`config.mk`:
```
export PLATFORM = asap7
export DESIGN_NAME = mem_arbiter_flat
export DESIGN_NICKNAME = d
export VERILOG_FILES = /design/src/rtl/mem_arb_pkg.sv /design/src/rtl/mem_arb_if.sv /design/src/rtl/mem_arb_select.sv /design/src/rtl/mem_arbiter.sv /design/src/flat_wrapper.sv
export SDC_FILE = /design/constraint.sdc
export NUM_CORES = 1
export LEC_CHECK = 0
export ABC_AREA = 1
export ABC_CLOCK_PERIOD_IN_PS = 175
export BUFFER_PORTS_ARGS = -buffer_cell BUFx2_ASAP7_75t_R
export CORE_UTILIZATION = 48
export CORNER = BC
export DETAILED_ROUTE_END_ITERATION = 10
export PLACE_DENSITY = 0.79
export SETUP_SLACK_MARGIN = 40.0
export SYNTH_ARGS = -nofsm -noshare
export SYNTH_HDL_FRONTEND = slang
export SYNTH_SLANG_ARGS = --single-unit
```
`constraint.sdc`:
```
# times in ps, capacitances in fF
create_clock -name clk -period 175 [get_ports clk]
set_input_delay 35 -clock clk [delete_from_list [all_inputs] [get_ports clk]]
set_output_delay 35 -clock clk [all_outputs]
set_load 2 [all_outputs]
```
`src/rtl/mem_arb_pkg.sv`:
```
// Shared types for the two-port memory arbiter: FSM states, op codes and the
// latched command that is replayed onto the io_ctrl port.
package mem_arb_pkg;

  localparam int CMD_ADDR_W = 32;
  localparam int CMD_DATA_W = 32;

  typedef enum logic [1:0] {
    IDLE    = 2'd0,
    BUSY    = 2'd1,
    RELEASE = 2'd2
  } state_t;

  typedef logic op_t;

  localparam op_t OP_READ  = 1'b0;
  localparam op_t OP_WRITE = 1'b1;

  typedef struct packed {
    op_t                   op;
    logic [CMD_ADDR_W-1:0] addr;
    logic [CMD_DATA_W-1:0] wdata;
  } cmd_t;

  // A simultaneous read+write collapses to a write; the read is dropped.
  function automatic op_t decode_op(input logic write_req);
    return write_req ? OP_WRITE : OP_READ;
  endfunction

endpackage

```
`src/rtl/mem_arb_if.sv`:
```
// Bus bundle between the two requesters, the arbiter and io_ctrl.
// The arbiter uses the slave view; the requesters/memory side uses master.
interface mem_arb_if #(
  parameter int ADDR_W = 32,
  parameter int DATA_W = 32
);

  logic              m0_read;
  logic              m0_write;
  logic [ADDR_W-1:0] m0_addr;
  logic [DATA_W-1:0] m0_write_data;
  logic              m0_ack;
  logic [DATA_W-1:0] m0_read_data;

  logic              m1_read;
  logic              m1_write;
  logic [ADDR_W-1:0] m1_addr;
  logic [DATA_W-1:0] m1_write_data;
  logic              m1_ack;
  logic [DATA_W-1:0] m1_read_data;

  logic              mem_read;
  logic              mem_write;
  logic [ADDR_W-1:0] mem_addr;
  logic [DATA_W-1:0] mem_write_data;
  logic              mem_ack;
  logic [DATA_W-1:0] mem_read_data;

  modport slave (
    input  m0_read, m0_write, m0_addr, m0_write_data,
    output m0_ack, m0_read_data,
    input  m1_read, m1_write, m1_addr, m1_write_data,
    output m1_ack, m1_read_data,
    output mem_read, mem_write, mem_addr, mem_write_data,
    input  mem_ack, mem_read_data
  );

  modport master (
    output m0_read, m0_write, m0_addr, m0_write_data,
    input  m0_ack, m0_read_data,
    output m1_read, m1_write, m1_addr, m1_write_data,
    input  m1_ack, m1_read_data,
    input  mem_read, mem_write, mem_addr, mem_write_data,
    output mem_ack, mem_read_data
  );

endinterface

```
`src/rtl/mem_arb_select.sv`:
```
// Winner selection for the two requesters. Fixed priority (port 0 wins) by
// default; define MEM_ARB_RR_EN for round-robin driven by rr_ptr.
module mem_arb_select (
  input  logic req0,
  input  logic req1,
  input  logic rr_ptr,
  output logic winner,
  output logic valid
);

  assign valid = req0 | req1;

`ifdef MEM_ARB_RR_EN
  // Pointer only breaks ties; a lone requester always wins.
  always_comb begin
    if (req0 && req1) begin
      winner = rr_ptr;
    end else begin
      winner = req1;
    end
  end
`else
  logic unused_rr_ptr;

  assign winner        = ~req0 & req1;
  assign unused_rr_ptr = rr_ptr;
`endif

endmodule

```
`src/rtl/mem_arbiter.sv`:
```
// Two-port arbiter in front of the io_ctrl SRAM bridge: grants one latched
// command at a time and routes ack/read data back. MEM_ARB_RR_EN selects round-robin.
module mem_arbiter
  import mem_arb_pkg::*;
#(
  parameter int ADDR_W = CMD_ADDR_W,
  parameter int DATA_W = CMD_DATA_W
) (
  input  logic       clk,
  input  logic       rst,
  mem_arb_if.slave   bus,
  output logic [1:0] state,
  output logic       owner
);

  state_t            state_q, state_d;
  cmd_t              cmd_q, cmd_d;
  logic              owner_q, owner_d;
  logic              rr_ptr_q, rr_ptr_d;
  logic              mem_rd_q, mem_rd_d;
  logic              mem_wr_q, mem_wr_d;
  logic              ack0_q, ack0_d;
  logic              ack1_q, ack1_d;
  logic [DATA_W-1:0] rd0_q, rd0_d;
  logic [DATA_W-1:0] rd1_q, rd1_d;

  logic              req0, req1;
  logic              winner, valid;
  logic              wr_sel;
  logic [ADDR_W-1:0] addr_sel;
  logic [DATA_W-1:0] wdata_sel;

  assign req0 = bus.m0_read | bus.m0_write;
  assign req1 = bus.m1_read | bus.m1_write;

  mem_arb_select u_select (
    .req0   (req0),
    .req1   (req1),
    .rr_ptr (rr_ptr_q),
    .winner (winner),
    .valid  (valid)
  );

  assign wr_sel    = winner ? bus.m1_write      : bus.m0_write;
  assign addr_sel  = winner ? bus.m1_addr       : bus.m0_addr;
  assign wdata_sel = winner ? bus.m1_write_data : bus.m0_write_data;

  always_ff @(posedge clk) begin
    if (rst) begin
      state_q  <= IDLE;
      cmd_q    <= '0;
      owner_q  <= 1'b0;
      rr_ptr_q <= 1'b0;
      mem_rd_q <= 1'b0;
      mem_wr_q <= 1'b0;
      ack0_q   <= 1'b0;
      ack1_q   <= 1'b0;
      rd0_q    <= '0;
      rd1_q    <= '0;
    end else begin
      state_q  <= state_d;
      cmd_q    <= cmd_d;
      owner_q  <= owner_d;
      rr_ptr_q <= rr_ptr_d;
      mem_rd_q <= mem_rd_d;
      mem_wr_q <= mem_wr_d;
      ack0_q   <= ack0_d;
      ack1_q   <= ack1_d;
      rd0_q    <= rd0_d;
      rd1_q    <= rd1_d;
    end
  end

  // Every output is computed here one cycle early so that all of them leave
  // the block straight from a flop.
  always_comb begin
    state_d  = state_q;
    cmd_d    = cmd_q;
    owner_d  = owner_q;
    rr_ptr_d = rr_ptr_q;
    mem_rd_d = mem_rd_q;
    mem_wr_d = mem_wr_q;
    ack0_d   = 1'b0;
    ack1_d   = 1'b0;
    rd0_d    = rd0_q;
    rd1_d    = rd1_q;

    case (state_q)
      IDLE: begin
        if (valid) begin
          cmd_d.op    = decode_op(wr_sel);
          cmd_d.addr  = addr_sel;
          cmd_d.wdata = wdata_sel;
          owner_d     = winner;
          rr_ptr_d    = ~winner;
          mem_rd_d    = ~wr_sel;
          mem_wr_d    = wr_sel;
          state_d     = BUSY;
        end
      end

      BUSY: begin
        // Requester inputs are not looked at here; only io_ctrl ends a transfer.
        if (bus.mem_ack) begin
          mem_rd_d = 1'b0;
          mem_wr_d = 1'b0;
          if (owner_q) begin
            ack1_d = 1'b1;
          end else begin
            ack0_d = 1'b1;
          end
          if (cmd_q.op == OP_READ) begin
            if (owner_q) begin
              rd1_d = bus.mem_read_data;
            end else begin
              rd0_d = bus.mem_read_data;
            end
          end
          state_d = RELEASE;
        end
      end

      RELEASE: begin
        state_d = IDLE;
      end

      default: begin
        state_d  = IDLE;
        mem_rd_d = 1'b0;
        mem_wr_d = 1'b0;
      end
    endcase
  end

  assign bus.mem_read       = mem_rd_q;
  assign bus.mem_write      = mem_wr_q;
  assign bus.mem_addr       = cmd_q.addr;
  assign bus.mem_write_data = cmd_q.wdata;
  assign bus.m0_ack         = ack0_q;
  assign bus.m1_ack         = ack1_q;
  assign bus.m0_read_data   = rd0_q;
  assign bus.m1_read_data   = rd1_q;
  assign state              = state_q;
  assign owner              = owner_q;

endmodule
```
`src/flat_wrapper.sv`:
```
// flat-port wrapper written by rule: the top's interface ports become plain ports
module mem_arbiter_flat import mem_arb_pkg::*;
#(
  parameter int ADDR_W = CMD_ADDR_W,
  parameter int DATA_W = CMD_DATA_W
)
  (clk, rst, state, owner, bus_m0_read, bus_m0_write, bus_m0_addr, bus_m0_write_data, bus_m0_ack, bus_m0_read_data, bus_m1_read, bus_m1_write, bus_m1_addr, bus_m1_write_data, bus_m1_ack, bus_m1_read_data, bus_mem_read, bus_mem_write, bus_mem_addr, bus_mem_write_data, bus_mem_ack, bus_mem_read_data);
  mem_arb_if #(.ADDR_W(ADDR_W), .DATA_W(DATA_W)) bus_i ();
  input  logic clk;
  input  logic rst;
  output logic [1:0] state;
  output logic owner;
  input wire logic [$bits(bus_i.m0_read)-1:0] bus_m0_read;
  input wire logic [$bits(bus_i.m0_write)-1:0] bus_m0_write;
  input wire logic [$bits(bus_i.m0_addr)-1:0] bus_m0_addr;
  input wire logic [$bits(bus_i.m0_write_data)-1:0] bus_m0_write_data;
  output wire logic [$bits(bus_i.m0_ack)-1:0] bus_m0_ack;
  output wire logic [$bits(bus_i.m0_read_data)-1:0] bus_m0_read_data;
  input wire logic [$bits(bus_i.m1_read)-1:0] bus_m1_read;
  input wire logic [$bits(bus_i.m1_write)-1:0] bus_m1_write;
  input wire logic [$bits(bus_i.m1_addr)-1:0] bus_m1_addr;
  input wire logic [$bits(bus_i.m1_write_data)-1:0] bus_m1_write_data;
  output wire logic [$bits(bus_i.m1_ack)-1:0] bus_m1_ack;
  output wire logic [$bits(bus_i.m1_read_data)-1:0] bus_m1_read_data;
  output wire logic [$bits(bus_i.mem_read)-1:0] bus_mem_read;
  output wire logic [$bits(bus_i.mem_write)-1:0] bus_mem_write;
  output wire logic [$bits(bus_i.mem_addr)-1:0] bus_mem_addr;
  output wire logic [$bits(bus_i.mem_write_data)-1:0] bus_mem_write_data;
  input wire logic [$bits(bus_i.mem_ack)-1:0] bus_mem_ack;
  input wire logic [$bits(bus_i.mem_read_data)-1:0] bus_mem_read_data;
  assign bus_i.m0_read = bus_m0_read;
  assign bus_i.m0_write = bus_m0_write;
  assign bus_i.m0_addr = bus_m0_addr;
  assign bus_i.m0_write_data = bus_m0_write_data;
  assign bus_m0_ack = bus_i.m0_ack;
  assign bus_m0_read_data = bus_i.m0_read_data;
  assign bus_i.m1_read = bus_m1_read;
  assign bus_i.m1_write = bus_m1_write;
  assign bus_i.m1_addr = bus_m1_addr;
  assign bus_i.m1_write_data = bus_m1_write_data;
  assign bus_m1_ack = bus_i.m1_ack;
  assign bus_m1_read_data = bus_i.m1_read_data;
  assign bus_mem_read = bus_i.mem_read;
  assign bus_mem_write = bus_i.mem_write;
  assign bus_mem_addr = bus_i.mem_addr;
  assign bus_mem_write_data = bus_i.mem_write_data;
  assign bus_i.mem_ack = bus_mem_ack;
  assign bus_i.mem_read_data = bus_mem_read_data;
  mem_arbiter #(.ADDR_W(ADDR_W), .DATA_W(DATA_W)) u_core (.clk(clk), .rst(rst), .bus(bus_i), .state(state), .owner(owner));
endmodule
```
`asap7_excerpts/config.mk`:
```
# Excerpt of asap7/config.mk
# A value set with ?= is a default, which the design's own settings replace.
export DONT_USE_CELLS          = *x1p*_ASAP7* *xp*_ASAP7*
export DONT_USE_CELLS          += SDF* ICG*
export MIN_ROUTING_LAYER       ?= M2
export MIN_CLK_ROUTING_LAYER   ?= M4
export MAX_ROUTING_LAYER       ?= M7
```
`asap7_excerpts/tech.lef`:
```
# Excerpt of asap7/lef/asap7_tech_1x_201209.lef
LAYER M2
  TYPE ROUTING ;
  DIRECTION HORIZONTAL ;
  WIDTH 0.018 ;
  PITCH 0.045 0.036 ;
END M2
LAYER M3
  TYPE ROUTING ;
  DIRECTION VERTICAL ;
  PITCH 0.036 ;
  WIDTH 0.018 ;
END M3
LAYER M4
  TYPE ROUTING ;
  DIRECTION HORIZONTAL ;
  PITCH 0.048 ;
  WIDTH 0.024 ;
END M4
LAYER M5
  TYPE ROUTING ;
  DIRECTION VERTICAL ;
  PITCH 0.048 ;
  WIDTH 0.024 ;
END M5
LAYER M6
  TYPE ROUTING ;
  DIRECTION HORIZONTAL ;
  PITCH 0.064 ;
  WIDTH 0.032 ;
END M6
LAYER M7
  TYPE ROUTING ;
  DIRECTION VERTICAL ;
  PITCH 0.064 ;
  WIDTH 0.032 ;
  TYPE ROUTING ;
  DIRECTION VERTICAL ;
END M7
# Excerpt of asap7/lef/asap7sc7p5t_28_R_1x_220121a.lef
SITE asap7sc7p5t
  CLASS CORE ;
  SIZE 0.054 BY 0.270 ;
END asap7sc7p5t
```
`asap7_excerpts/setRC.tcl`:
```
# Excerpt of asap7/setRC.tcl
# Resistance in kohm and capacitance in fF, per um of wire. Final timing uses extracted values instead.
set_layer_rc -layer M2 -resistance 4.62311E-02 -capacitance 1.84542E-01
set_layer_rc -layer M3 -resistance 3.63251E-02 -capacitance 1.53955E-01
set_layer_rc -layer M4 -resistance 2.03083E-02 -capacitance 1.89434E-01
set_layer_rc -layer M5 -resistance 1.93005E-02 -capacitance 1.71593E-01
set_layer_rc -layer M6 -resistance 1.18619E-02 -capacitance 1.76146E-01
set_layer_rc -layer M7 -resistance 1.25311E-02 -capacitance 1.47030E-01
set_wire_rc -signal -resistance 3.23151E-02 -capacitance 1.73323E-01
set_wire_rc -clock -resistance 5.13971E-02 -capacitance 1.44549E-01
```
`asap7_excerpts/cells.lib`:
```
/* Parts of the Liberty data used for synthesis and timing (excerpt, values as in the source). It
   holds, for a selection of cell families, the type with the most instances after synthesis (run
   1). It also covers part of the worst setup path after layout (run 1). Delay tables are given for
   some arcs of that path, cut to the rows and columns near its slews and loads. All files have the
   units and conditions of the first. Everything else is left out. */
/* asap7/lib/NLDM/asap7sc7p5t_AO_RVT_FF_nldm_211120.lib.gz */
library (asap7sc7p5t_AO_RVT_FF_nldm_211120) {
  delay_model : table_lookup;
  capacitive_load_unit (1,ff);
  leakage_power_unit : "1pW";
  time_unit : "1ps";
  voltage_unit : "1V";
  nom_temperature : 0;
  nom_voltage : 0.77;
  operating_conditions (PVT_0P77V_0C) {
    process : 1;
    temperature : 0;
    voltage : 0.77;
  }
  lu_table_template (delay_template_7x7_x1) {
    variable_1 : input_net_transition;
    variable_2 : total_output_net_capacitance;
  }
  cell (AOI21x1_ASAP7_75t_R) {
    area : 0.11664;
    leakage_power () {
      value : 80.7926;
    }
    pin (Y) {
      direction : output;
      function : "(!A1 * !B) + (!A2 * !B)";
      timing () {
        related_pin : "A2";
        timing_sense : negative_unate;
        timing_type : combinational;
        cell_fall (delay_template_7x7_x1) {
          index_1 ("5, 10, 20, 40");
          index_2 ("0.36, 0.72, 1.44");
          values ( \
            "5.28739, 6.04325, 7.53782", \
            "6.09042, 6.92913, 8.51255", \
            "7.27869, 8.257, 10.0469", \
            "8.80713, 10.0276, 12.2812" \
          );
        }
      }
    }
    pin (A1) {
      direction : input;
      capacitance : 1.23979;
    }
    pin (A2) {
      direction : input;
      capacitance : 1.08977;
    }
    pin (B) {
      direction : input;
      capacitance : 1.24162;
    }
  }
}
/* asap7/lib/NLDM/asap7sc7p5t_INVBUF_RVT_FF_nldm_220122.lib.gz */
library (asap7sc7p5t_INVBUF_RVT_FF_nldm_211120) {
  lu_table_template (delay_template_7x7_x1) {
    variable_1 : input_net_transition;
    variable_2 : total_output_net_capacitance;
  }
  cell (BUFx12f_ASAP7_75t_R) {
    area : 0.26244;
    pin (Y) {
      direction : output;
      function : "A";
      timing () {
        related_pin : "A";
        timing_sense : positive_unate;
        timing_type : combinational;
        cell_fall (delay_template_7x7_x1) {
          index_1 ("5, 10");
          index_2 ("11.52, 23.04, 46.08");
          values ( \
            "13.9989, 16.9135, 22.1278", \
            "15.603, 18.5397, 23.7199" \
          );
        }
      }
    }
    pin (A) {
      direction : input;
      capacitance : 2.60175;
    }
  }
  cell (INVx1_ASAP7_75t_R) {
    area : 0.04374;
    leakage_power () {
      value : 32.6162;
    }
    pin (Y) {
      direction : output;
      function : "!A";
    }
    pin (A) {
      direction : input;
      capacitance : 0.683716;
    }
  }
}
/* asap7/lib/NLDM/asap7sc7p5t_OA_RVT_FF_nldm_211120.lib.gz */
library (asap7sc7p5t_OA_RVT_FF_nldm_211120) {
  cell (OAI21x1_ASAP7_75t_R) {
    area : 0.11664;
    leakage_power () {
      value : 91.5746;
    }
    pin (Y) {
      direction : output;
      function : "(!A1 * !A2) + (!B)";
    }
    pin (A1) {
      direction : input;
      capacitance : 1.23921;
    }
    pin (A2) {
      direction : input;
      capacitance : 1.07892;
    }
    pin (B) {
      direction : input;
      capacitance : 1.37889;
    }
  }
}
/* asap7/lib/NLDM/asap7sc7p5t_SIMPLE_RVT_FF_nldm_211120.lib.gz */
library (asap7sc7p5t_SIMPLE_RVT_FF_nldm_250407) {
  lu_table_template (delay_template_7x7) {
    variable_1 : input_net_transition;
    variable_2 : total_output_net_capacitance;
  }
  cell (NAND2x1_ASAP7_75t_R) {
    area : 0.08748;
    pin (Y) {
      direction : output;
      function : "(!A) + (!B)";
      timing () {
        related_pin : "B";
        timing_sense : negative_unate;
        timing_type : combinational;
        cell_rise (delay_template_7x7) {
          index_1 ("10, 20, 40, 80");
          index_2 ("0.72, 1.44");
          values ( \
            "7.80387, 9.91639", \
            "10.0462, 12.84", \
            "13.3297, 16.99", \
            "18.2496, 23.0692" \
          );
        }
      }
    }
    pin (A) {
      direction : input;
      capacitance : 1.07898;
    }
    pin (B) {
      direction : input;
      capacitance : 1.08055;
    }
  }
}
/* asap7/lib/NLDM/asap7sc7p5t_SEQ_RVT_FF_nldm_220123.lib */
library (asap7sc7p5t_SEQ_RVT_FF_nldm_220123) {
  lu_table_template (delay_template_7x7) {
    variable_1 : input_net_transition;
    variable_2 : total_output_net_capacitance;
  }
  cell (DFFHQNx1_ASAP7_75t_R) {
    area : 0.2916;
    leakage_power () {
      value : 150.698;
    }
    pin (QN) {
      direction : output;
      function : "IQN";
    }
    pin (CLK) {
      direction : input;
      capacitance : 0.52201;
    }
    pin (D) {
      direction : input;
      capacitance : 0.62135;
    }
    ff (IQN,IQNN) {
      clocked_on : "CLK";
      next_state : "!D";
    }
  }
  cell (DFFHQNx2_ASAP7_75t_R) {
    area : 0.30618;
    pin (QN) {
      direction : output;
      function : "IQN";
      timing () {
        related_pin : "CLK";
        timing_sense : non_unate;
        timing_type : rising_edge;
        cell_fall (delay_template_7x7) {
          index_1 ("5, 10, 20, 40");
          index_2 ("1.44, 2.88, 5.76");
          values ( \
            "39.9083, 43.9944, 50.5164", \
            "41.4538, 45.5373, 52.0612", \
            "44.188, 48.2708, 54.794", \
            "48.1432, 52.2227, 58.7419" \
          );
        }
      }
    }
    pin (CLK) {
      direction : input;
      capacitance : 0.521959;
    }
    pin (D) {
      direction : input;
      capacitance : 0.621553;
    }
    ff (IQN,IQNN) {
      clocked_on : "CLK";
      next_state : "!D";
    }
  }
}
```
**The excerpt's cells in the synthesized netlist (run 1)**

Cells by type:

| library cell | count | area of all instances (um^2) |
|---|---|---|
| INVx1 | 200 | 8.748 |
| AOI21x1 | 199 | 23.211 |
| DFFHQNx1 | 136 | 39.658 |
| OAI21x1 | 128 | 14.930 |
| NAND2x1 | 69 | 6.036 |
| BUFx12f | 10 | 2.624 |
| other types (15) | 279 | 31.493 |
| total | 1021 | 126.700 |

**Slew, load and delay along the final worst setup path (run 1)**

Loads are pin plus wire capacitance. Wire resistance can move a delay away from a plain table lookup.

- Path type: flip-flop to flip-flop
- Clock arrival at the launching flip-flop: 60.9 ps

Arc by arc:

| library cell | pins | edge in and out | wire delay to the input (ps) | input transition (ps) | load capacitance (fF) | arc delay (ps) |
|---|---|---|---|---|---|---|
| DFFHQNx2 | CLK->QN | rise->fall | 0.0 | 11.6 | 2.16 | 43.9 |
| BUFx6f | A->Y | fall->fall | 0.1 | 18.5 | 3.67 | 16.3 |
| BUFx6f | A->Y | fall->fall | 0.2 | 7.0 | 4.38 | 13.1 |
| NAND3x2 | C->Y | fall->rise | 0.3 | 7.4 | 9.98 | 23.1 |
| NOR2x2 | A->Y | rise->fall | 1.7 | 41.6 | 4.54 | 19.7 |
| BUFx6f | A->Y | fall->fall | 0.7 | 23.6 | 3.07 | 17.2 |
| BUFx12f | A->Y | fall->fall | 0.6 | 6.9 | 23.49 | 14.9 |
| NAND2x1 | B->Y | fall->rise | 5.2 | 23.1 | 1.13 | 12.2 |
| AOI21x1 | A2->Y | rise->fall | 0.0 | 13.4 | 0.91 | 7.8 |

- Data arrival time: 238.1 ps
- Required time: 232.3 ps
- Slack: -5.7 ps

==> out/metrics.csv, run 1 <==
stage;metric;value;unit
clocking;worst skew pair latency;62;ps
critical_path;critical path, cell by cell;BUFx6f > BUFx6f > NAND3x2 > NOR2x2 > BUFx6f > BUFx12f > NAND2x1 > AOI21x1;
route;wire per inst;2.19;um
route;drt via density;6.49;
grt;largest net degree at the start of global routing;69;
clocking;CTS tree;built;
floorplan;die height;18.2;um
finish;Final nets;1821;
sta;WHS;2.57;ps
route;Initial DRC Count;190;
sta;worst-margin pin slew;77.8;ps
clocking;CTS root buf;BUFx4;
route;WL final;3.91;mm
route;TritonRoute pass-1 iters;4;
clocking;Max clock buf depth;2;
critical_path;critical path's slowest cell;DFFHQNx2;
critical_path;WP depth;8;
grt;first-pass GRT wire length;5.65;mm
placed_design;GPL Wtd Cong;0.561;
yosys;Post-Syn Area;127;um^2
finish;share of cells above drive strength 1;56.9;%
critical_path;CP delay by family, top;buffers and inverters;
sta;Final setup viols;35;
sta;RSZ-0062 raised after global routing;yes;
critical_path;crit end category;flip-flop;
floorplan;Die X;18.2;um
sta;slew margin rel.;75.7;%
yosys;Ys Warns;1;
worst_hold_path;hold path cells;4;
sta;Final Skew;3.69;ps
floorplan;placement row count;59;
finish;Syn-to-layout area delta;55.8;%
floorplan;initial core utilization;49.1;%
job;Max Cap Violations;0;
critical_path;Crit Path Max Fanout;14;
sta;fin crit share;103;%
clocking;Clock transition at path regs;14;ps
critical_path;Worst Reg-to-Reg Cells;8;
yosys;post-synthesis cell type count;21;
pwr;Max IR drop VDD;9460;uV
grt;grt total ovfl;0;
sta;Final Hold Fails;0;
critical_path;Setup Crit Path Kind;reg2reg;
critical_path;CP peak stage delay;44;ps
run_status;failing checks;setup timing;
floorplan;io pins;302;
critical_path;crit-path most repeated cell;BUFx6f;
clocking;CTS H-tree lvls;4;
pwr;Lkg Pwr;135;nW
clocking;number of CTS-inserted buffers;17;
critical_path;CP Launch Type;flip-flop;
sta;post-layout min period;181;ps
finish;diodes inserted;0;
yosys;Seq cells post-synth;136;
sta;final setup margin;-5.72;ps
floorplan;full die area;333;um^2
yosys;post-synthesis area per instance;0.124;um^2
placed_design;IO Port Bufs;301;
sta;Fmax;5.53;GHz
worst_hold_path;Hold Path Class;in2reg;
clocking;Sinks on Clock Net;136;
placed_design;Cell Area, Placed;147;um^2
finish;post-route cell area;197;um^2
finish;Multi-input gate area;68.1;um^2
yosys;Post-Synthesis Cells;1021;
critical_path;worst reg2reg setup slack;-6;ps
placed_design;HPWL after DPL;2.19;mm
critical_path;CP bufs+invs;4;
grt;vias in the first global route;11000;
route;detailed-route via count;11600;
run_status;outcome;finished, violations left;
floorplan;Core Box Area;258;um^2
sta;max-slew violation count;0;
pwr;PD cells;21300;mW/mm^2
yosys;post-synth net total;1188;
yosys;sequential share of the synthesized area;31.3;%
route;DRT antenna net count;0;
route;DRC;0;
finish;Storage cell area;39.7;um^2
critical_path;arrival time at the worst endpoint;238;ps
grt;gr usage total;13.1;%
finish;Layout fillers;889;
critical_path;Req. time, crit path;232;ps
## worst paths after layout
check | from | endpoint
worst min register to register | u_core.bus.m0_read_data[24] | u_core.bus.m0_read_data[24]
worst max register to register | u_core.state[1] | u_core.bus.m1_read_data[29]
worst max-delay path | u_core.state[1] | u_core.bus.m1_read_data[29]
worst min-delay path | bus_m1_write_data[8] | u_core.bus.mem_write_data[8]
## cells in the mapped netlist (all sizes together)
library cell | count | share of area (%)
INV | 205 | 7.2
AOI21 | 199 | 18
BUF | 139 | 9.7
DFFHQN | 136 | 31
OAI21 | 128 | 12
NAND2 | 71 | 5.0
NOR2 | 70 | 7.8
NAND3 | 65 | 8.3
AND2 | 2 | 0.14
AND3 | 2 | 0.14
OA21 | 2 | 0.16
AO21 | 1 | 0.069
OR2 | 1 | 0.069
## repair_timing
action                                  CTS  global route
resized for setup                       267            72
setup buffers                           131            71
hold buffers                            163             7
endpoints found under the setup margin  269           271
hold endpoints to repair                128             7
pin swaps                                23            32
cloned                                   17             5
## area by class of cell
type | instances | share of cell area, %
Clock inverter | 9 | 0.658
Sequential cell | 136 | 20.1
Tap cell | 118 | 1.74
Clock buffer | 23 | 2.46
Inverter | 205 | 4.97
Timing Repair Buffer | 751 | 35.4
Timing Repair inverter | 2 | 0.133
Multi-Input combinational cell | 541 | 34.5
## stage by stage
step	util [%]	total power (W)	cells	setup TNS (ps)	worst slack, ps
global placement	57.1	0.00236	1359	0	4.48
global route	76.5	0.00430	1785	-489	-12.3
floorplan	-	0.00217	1021	0	9.04
finish	76.5	0.00421	1785	-110	-5.72
CTS	72.1	0.00408	1702	0	0.705
detailed placement	57.1	0.00236	1359	0	2.90
## cells in the final DEF (no fill, tap or decap)
cell type / Yosys / routed
BUFx12: 0 / 2
NAND2x1: 69 / 28
INVx2: 4 / 42
NAND2x2: 2 / 43
OR2x2: 1 / 1
BUFx12f: 10 / 35
AND2x2: 2 / 2
BUFx3: 16 / 333
BUFx10: 0 / 16
DFFHQNx1: 136 / 134
NAND3x1: 64 / 64
NOR2x1: 6 / 5
INVx3: 0 / 6
BUFx4f: 0 / 1
AOI21x1: 199 / 199
NAND3x2: 1 / 1
OAI21x1: 128 / 128
BUFx24: 0 / 3
BUFx6f: 1 / 45
NOR2x2: 64 / 65
DFFHQNx2: 0 / 2
BUFx4: 0 / 1
INVx5: 0 / 2
AO21x1: 1 / 1
AND3x1: 2 / 2
OA21x2: 2 / 2
INVx8: 0 / 2
INVx6: 1 / 3
INVx4: 0 / 1
INVx1: 200 / 158
CKINVDCx5p33: 0 / 2
BUFx2: 112 / 338
## metal layers
layer | share of wire [%] | GRT usage [%] | wire, um
M2 | 31 | 26.0 | 1220
M3 | 53 | 27.6 | 2060
M4 | 11 | 5.45 | 440
M5 | 4.9 | 4.50 | 190
M6 | 0 | 0 | 0
M7 | 0 | 0 | 0
## state kept, by name (all words and copies together) (netlist names)
name	count
u_core.bus.mem_read	1
u_core.cmd_q	1
u_core.bus.m0_read_data	32
u_core.bus.mem_write	1
u_core.bus.mem_write_data	32
u_core.bus.m1_ack	1
u_core.owner	1
u_core.bus.mem_addr	32
u_core.state	2
u_core.bus.m0_ack	1
u_core.bus.m1_read_data	32
## tightest hold or removal path, stage by stage
cell and delay [ps]:
BUFx2 11, BUFx2 13, NAND3x1 10, AOI21x1 8
## power by group
part,leakage [nW],switching [W],total [W],internal [W]
clock network,5.36,0.000551,0.00137,0.000819
registers,22.2,0.0000337,0.00133,0.00130
logic,108,0.000770,0.00151,0.000738
## cell families (layout without fill, tap and decap cells)
| kind of cell | Yosys count | count (layout) | share of synthesized area (%) |
|---|---|---|---|
| buffers and inverters | 344 | 990 | 16.9 |
| AO/OA/AOI/OAI | 330 | 330 | 30.3 |
| AND/OR/NAND/NOR | 211 | 211 | 21.4 |
| flip-flops | 136 | 136 | 31.3 |
(Power assumes the default switching activity.)
==> run 2: changes to the inputs <==
HOLD_SLACK_MARGIN = 10.0   (was not set)
==> out/metrics.csv, run 2 (synthesized netlist as in run 1, its figures left out) <==
stage;metric;value;unit
route;drt via density;6.52;
finish;Multi-input gate area;68.2;um^2
clocking;Max clock buf depth;2;
pwr;PD cells;20800;mW/mm^2
critical_path;critical path's slowest cell;DFFHQNx2;
floorplan;placement row count;59;
critical_path;FF-to-FF Start;u_core.state[0];
worst_hold_path;hold path cells;4;
clocking;Sinks on Clock Net;136;
placed_design;dpl cells;1359;
sta;post-layout min period;182;ps
finish;Layout fillers;794;
finish;Final nets;1970;
route;wl on M2;1.34;mm
grt;vias in the first global route;12000;
critical_path;CP Launch Type;flip-flop;
sta;Final setup viols;72;
clocking;number of CTS-inserted buffers;17;
route;detailed-route via count;12600;
critical_path;Worst Reg-to-Reg Cells;8;
critical_path;Req. time, crit path;227;ps
sta;worst-margin pin slew;137;ps
clocking;CTS H-tree lvls;4;
clocking;CTS tree;built;
route;M4 wire len;478;um
critical_path;CP peak stage delay;48;ps
sta;max-slew violation count;0;
critical_path;Setup Crit Path Kind;reg2reg;
finish;Syn-to-layout area delta;64.9;%
worst_hold_path;hold path start;bus_mem_ack;
placed_design;HPWL after DPL;2.19;mm
job;Max Cap Violations;0;
grt;grt total ovfl;0;
clocking;CTS root buf;BUFx4;
floorplan;Core Box Area;258;um^2
route;WL final;4.50;mm
grt;gr usage total;14.4;%
placed_design;Cell Area, Placed;147;um^2
finish;commonest non-fill, non-tap cell in the layout;BUFx2;
finish;Post-Layout Cell Count;1934;
pwr;Lkg Pwr;143;nW
run_status;outcome;finished, violations left;
sta;slew margin rel.;57.3;%
route;Initial DRC Count;149;
grt;largest net degree at the start of global routing;69;
sta;Fmax;5.51;GHz
run_status;failing checks;setup timing;
finish;commonest non-fill, non-tap cells in the layout;BUFx2, BUFx3, AOI21x1;
finish;diodes inserted;0;
critical_path;critical path, cell by cell;BUFx6f > NAND2x2 > AOI21x1 > BUFx6f > INVx8 > BUFx12f > NOR2x2 > AOI21x1;
sta;final setup margin;-6.60;ps
critical_path;worst reg2reg setup slack;-7;ps
floorplan;io pins;302;
floorplan;initial core utilization;49.1;%
critical_path;arrival time at the worst endpoint;233;ps
floorplan;die height;18.2;um
sta;RSZ-0062 raised after global routing;yes;
placed_design;IO Port Bufs;301;
route;TritonRoute pass-1 iters;4;
worst_hold_path;Hold Crit Endpoint;u_core.state[0];
floorplan;full die area;333;um^2
route;DRT antenna net count;0;
critical_path;Crit Path Max Fanout;8;
sta;Final Hold Fails;0;
critical_path;worst r2r dst;u_core.bus.mem_addr[16];
pwr;Max IR drop VDD;9370;uV
sta;Final Skew;4.33;ps
finish;Storage cell area;39.7;um^2
route;DRC;0;
finish;share of cells above drive strength 1;60.7;%
floorplan;Die X;18.2;um
route;wire per inst;2.33;um
clocking;worst skew pair latency;63;ps
finish;post-route cell area;209;um^2
worst_hold_path;Hold Path Class;in2reg;
critical_path;crit end category;flip-flop;
clocking;Clock transition at path regs;13;ps
route;M3 wire length;2.44;mm
grt;first-pass GRT wire length;6.21;mm
placed_design;GPL Wtd Cong;0.561;
sta;fin crit share;104;%
placed_design;pre-CTS setup slack;2.90;ps
## run 2: worst max path at each step
stage                                         to  cells after the start  slack [ps]             from
finish                   u_core.bus.mem_addr[16]                      8          -7  u_core.state[0]
global route          u_core.bus.m1_read_data[2]                      8         -11  u_core.state[1]
CTS                                     state[1]                      3         0.7  u_core.state[1]
detailed placement  u_core.bus.mem_write_data[0]                      7           3     bus_m1_write
global placement    u_core.bus.mem_write_data[2]                      7           4     bus_m1_write
floorplan                u_core.bus.mem_addr[28]                      6           9  u_core.state[1]
## run 2: power breakdown
part           switching [W]  total (W)  leakage [nW]  internal, W
clock network       0.000564    0.00138          5.36     0.000820
logic               0.000813    0.00162           115     0.000808
registers          0.0000368    0.00133          22.2      0.00130
total                0.00141    0.00434           143      0.00292
## run 2: critical path: cells and delay by family, from the launching register on
family                 cells  cell delay [ps]
buffers and inverters      4               67
flip-flops                 1               48
AO/OA/AOI/OAI              2               21
AND/OR/NAND/NOR            2               20
## run 2: timing repair
item,4_1_cts,5_1_grt
gates resized for setup,267,86
hold buffers,309,6
setup buffers,131,73
endpoints found under the setup margin,269,270
cloned,17,7
pin swaps,23,40
endpoints found under the hold margin,131,5
## run 2: per-layer routing
layer  vias up  part of all wire, %  GRT usage [%]
M1        4690                    -              -
M2        6715                   30           27.9
M3         996                   54           31.9
M5           0                  5.4           5.47
M7           -                    0              0
M6           0                    0              0
M4         216                   11           4.46
## run 2: area by class of cell
cell class / instances / area share, %
timing repair buffer: 900 / 38.9
sequential: 136 / 19.0
clock inverter: 9 / 0.621
tap: 118 / 1.65
timing repair inverter: 2 / 0.126
inverter: 205 / 4.71
clock buffer: 23 / 2.32
multi-input combinational: 541 / 32.7
## run 2: per-stage QoR
stage	hold slack (ps)	utilization, %	TNS [ps]	total power, W
after detailed placement	43.4	57.1	0	0.00236
final	10.6	80.9	-175	0.00434
after global placement	43.0	57.1	0	0.00236
after floorplan	39.7	-	0	0.00217
after CTS	-0.642	76.3	0	0.00415
after global routing	9.79	80.9	-585	0.00441
==> run 3: changes to the inputs <==
--- a/constraint.sdc
+++ b/constraint.sdc
@@ -4,2 +4,2 @@
 set_output_delay 35 -clock clk [all_outputs]
-set_load 2 [all_outputs]
+set_load 1 [all_outputs]
==> out/metrics.csv, run 3 (synthesized netlist as in run 1, its figures left out) <==
stage;metric;value;unit
run_status;outcome;finished, violations left;
run_status;failing checks;setup timing;
grt;vias in the first global route;12000;
floorplan;full die area;333;um^2
grt;grt total ovfl;0;
finish;Final nets;1982;
sta;final setup margin;-2.32;ps
pwr;Sequential Power Share;32.0;%
clocking;CTS tree;built;
clocking;Sinks on Clock Net;136;
sta;Final Hold Fails;0;
job;Max Cap Violations;0;
clocking;Max clock buf depth;2;
finish;commonest non-fill, non-tap cells in the layout;BUFx2, BUFx3, AOI21x1;
finish;share of cells above drive strength 1;61.9;%
finish;commonest non-fill, non-tap cell in the layout;BUFx2;
route;wire per inst;2.41;um
route;WL final;4.69;mm
route;drt via density;6.52;
grt;largest net degree at the start of global routing;41;
finish;Post-Layout Cell Count;1946;
route;wl on M2;1.32;mm
placed_design;dpl cells;1363;
route;DRC;0;
finish;Final Util;80.9;%
route;TritonRoute pass-1 iters;4;
sta;post-layout min period;177;ps
floorplan;io pins;302;
pwr;Max IR drop VDD;8950;uV
pwr;internal power;0.00270;W
floorplan;Die X;18.2;um
pwr;Clock power frac;30.6;%
critical_path;Req. time, crit path;237;ps
sta;worst-margin pin slew;105;ps
finish;Syn-to-layout area delta;64.9;%
floorplan;Core Box Area;258;um^2
clocking;CTS root buf;BUFx4;
critical_path;arrival time at the worst endpoint;239;ps
floorplan;placement row count;59;
grt;first-pass GRT wire length;6.26;mm
clocking;Clock transition at path regs;14;ps
finish;diodes inserted;0;
clocking;number of CTS-inserted buffers;17;
critical_path;crit end category;flip-flop;
pwr;Lkg Pwr;142;nW
clocking;CTS H-tree lvls;4;
pwr;sw frac;35.3;%
critical_path;Setup Crit Path Kind;reg2reg;
floorplan;initial core utilization;49.1;%
pwr;PD cells;20000;mW/mm^2
route;detailed-route via count;12700;
pwr;Logic pwr share;37.5;%
sta;Fmax;5.64;GHz
route;M3 wire length;2.58;mm
placed_design;GPL Wtd Cong;0.560;
sta;Final Skew;2.96;ps
sta;slew margin rel.;67.2;%
sta;max-slew violation count;0;
placed_design;HPWL after DPL;2.17;mm
grt;gr usage total;14.6;%
floorplan;die height;18.2;um
sta;fin crit share;101;%
worst_hold_path;Hold Path Class;in2reg;
route;DRT antenna net count;0;
route;M4 wire len;475;um
pwr;NetSw;0.00148;W
sta;RSZ-0062 raised after global routing;yes;
placed_design;IO Port Bufs;301;
clocking;worst skew pair latency;62;ps
sta;Final setup viols;4;
route;Initial DRC Count;157;
critical_path;CP Launch Type;flip-flop;
critical_path;Crit Path Max Fanout;7;
## run 3: cell types whose count changed in the layout (fill, tap and decap cells not counted), moves of 4 or more
cell          change
NAND2x1           -9
CKINVDCx6p67      +4
NAND2x2           +9
INVx2             +7
INVx1             -7
BUFx6f            +6
BUFx12f          -18
BUFx3            +18
## run 3: worst paths after layout
path	from	endpoint	slack [ps]	cells past startpoint
worst max-delay path	u_core.state[0]	u_core.bus.m1_read_data[26]	-2	8
worst min-delay path	bus_mem_read_data[23]	u_core.bus.m0_read_data[23]	11	5
worst max register to register	u_core.state[0]	u_core.bus.m1_read_data[26]	-2	8
worst min register to register	u_core.bus.m1_read_data[28]	u_core.bus.m1_read_data[28]	46	3
## run 3: final cells by class
class	count	area [um^2]
Clock buffer	17	3.37
Tap cell	118	3.44
Inverter	205	9.96
Timing Repair Buffer	913	80.4
Clock inverter	15	3.24
Fill cell	846	49.2
Sequential cell	136	39.7
Timing Repair inverter	1	0.0875
Multi-Input combinational cell	541	68.8
## run 3: through the flow
stage	hold WS (ps)	TNS (ps)	total power, W	area, um^2	setup slack (ps)
5_1_grt	8.98	-67.6	0.00426	209	-6.59
4_1_cts	-2.18	0	0.00396	196	7.07
6_report	10.5	-4.74	0.00418	209	-2.32
2_1_floorplan	37.9	0	0.00216	129	9.50
3_3_place_gp	43.1	0	0.00233	148	3.66
3_5_place_dp	43.4	0	0.00234	148	3.06
## run 3: layer usage
layer	vias to the layer above	share of wire [%]	track usage, %
M7	-	0.064	0
M6	2	0	0
M5	2	6.7	5.93
M4	286	10	5.57
M3	987	55	33.0
M2	6695	28	26.2
M1	4714	-	-
## run 3: what timing repair did
| action | in CTS | in global routing |
|---|---|---|
| cloned | 16 | 6 |
| setup buffers | 123 | 89 |
| hold buffers | 309 | 8 |
| resized for setup | 254 | 74 |
| pin swaps | 6 | 20 |
| endpoints found under the setup margin | 271 | 271 |
| hold endpoints to repair | 131 | 8 |
## run 3: power groups by stage
stage / registers [W] / logic (W) / clock network, W
finish: 0.00133 / 0.00157 / 0.00128
global route: 0.00134 / 0.00161 / 0.00132
CTS: 0.00133 / 0.00137 / 0.00126
detailed placement: 0.00136 / 0.000975 / 0
global placement: 0.00136 / 0.000969 / 0
floorplan: 0.00136 / 0.000799 / 0
## run 3: worst max-delay path, cell delays in order, from the launching register on
cell and delay [ps]:
DFFHQNx2 47, INVx3 9, BUFx6f 14, NAND3x2 20, NOR2x2 29, BUFx3 22, BUFx6f 15, NAND2x1 10
AOI21x1 8
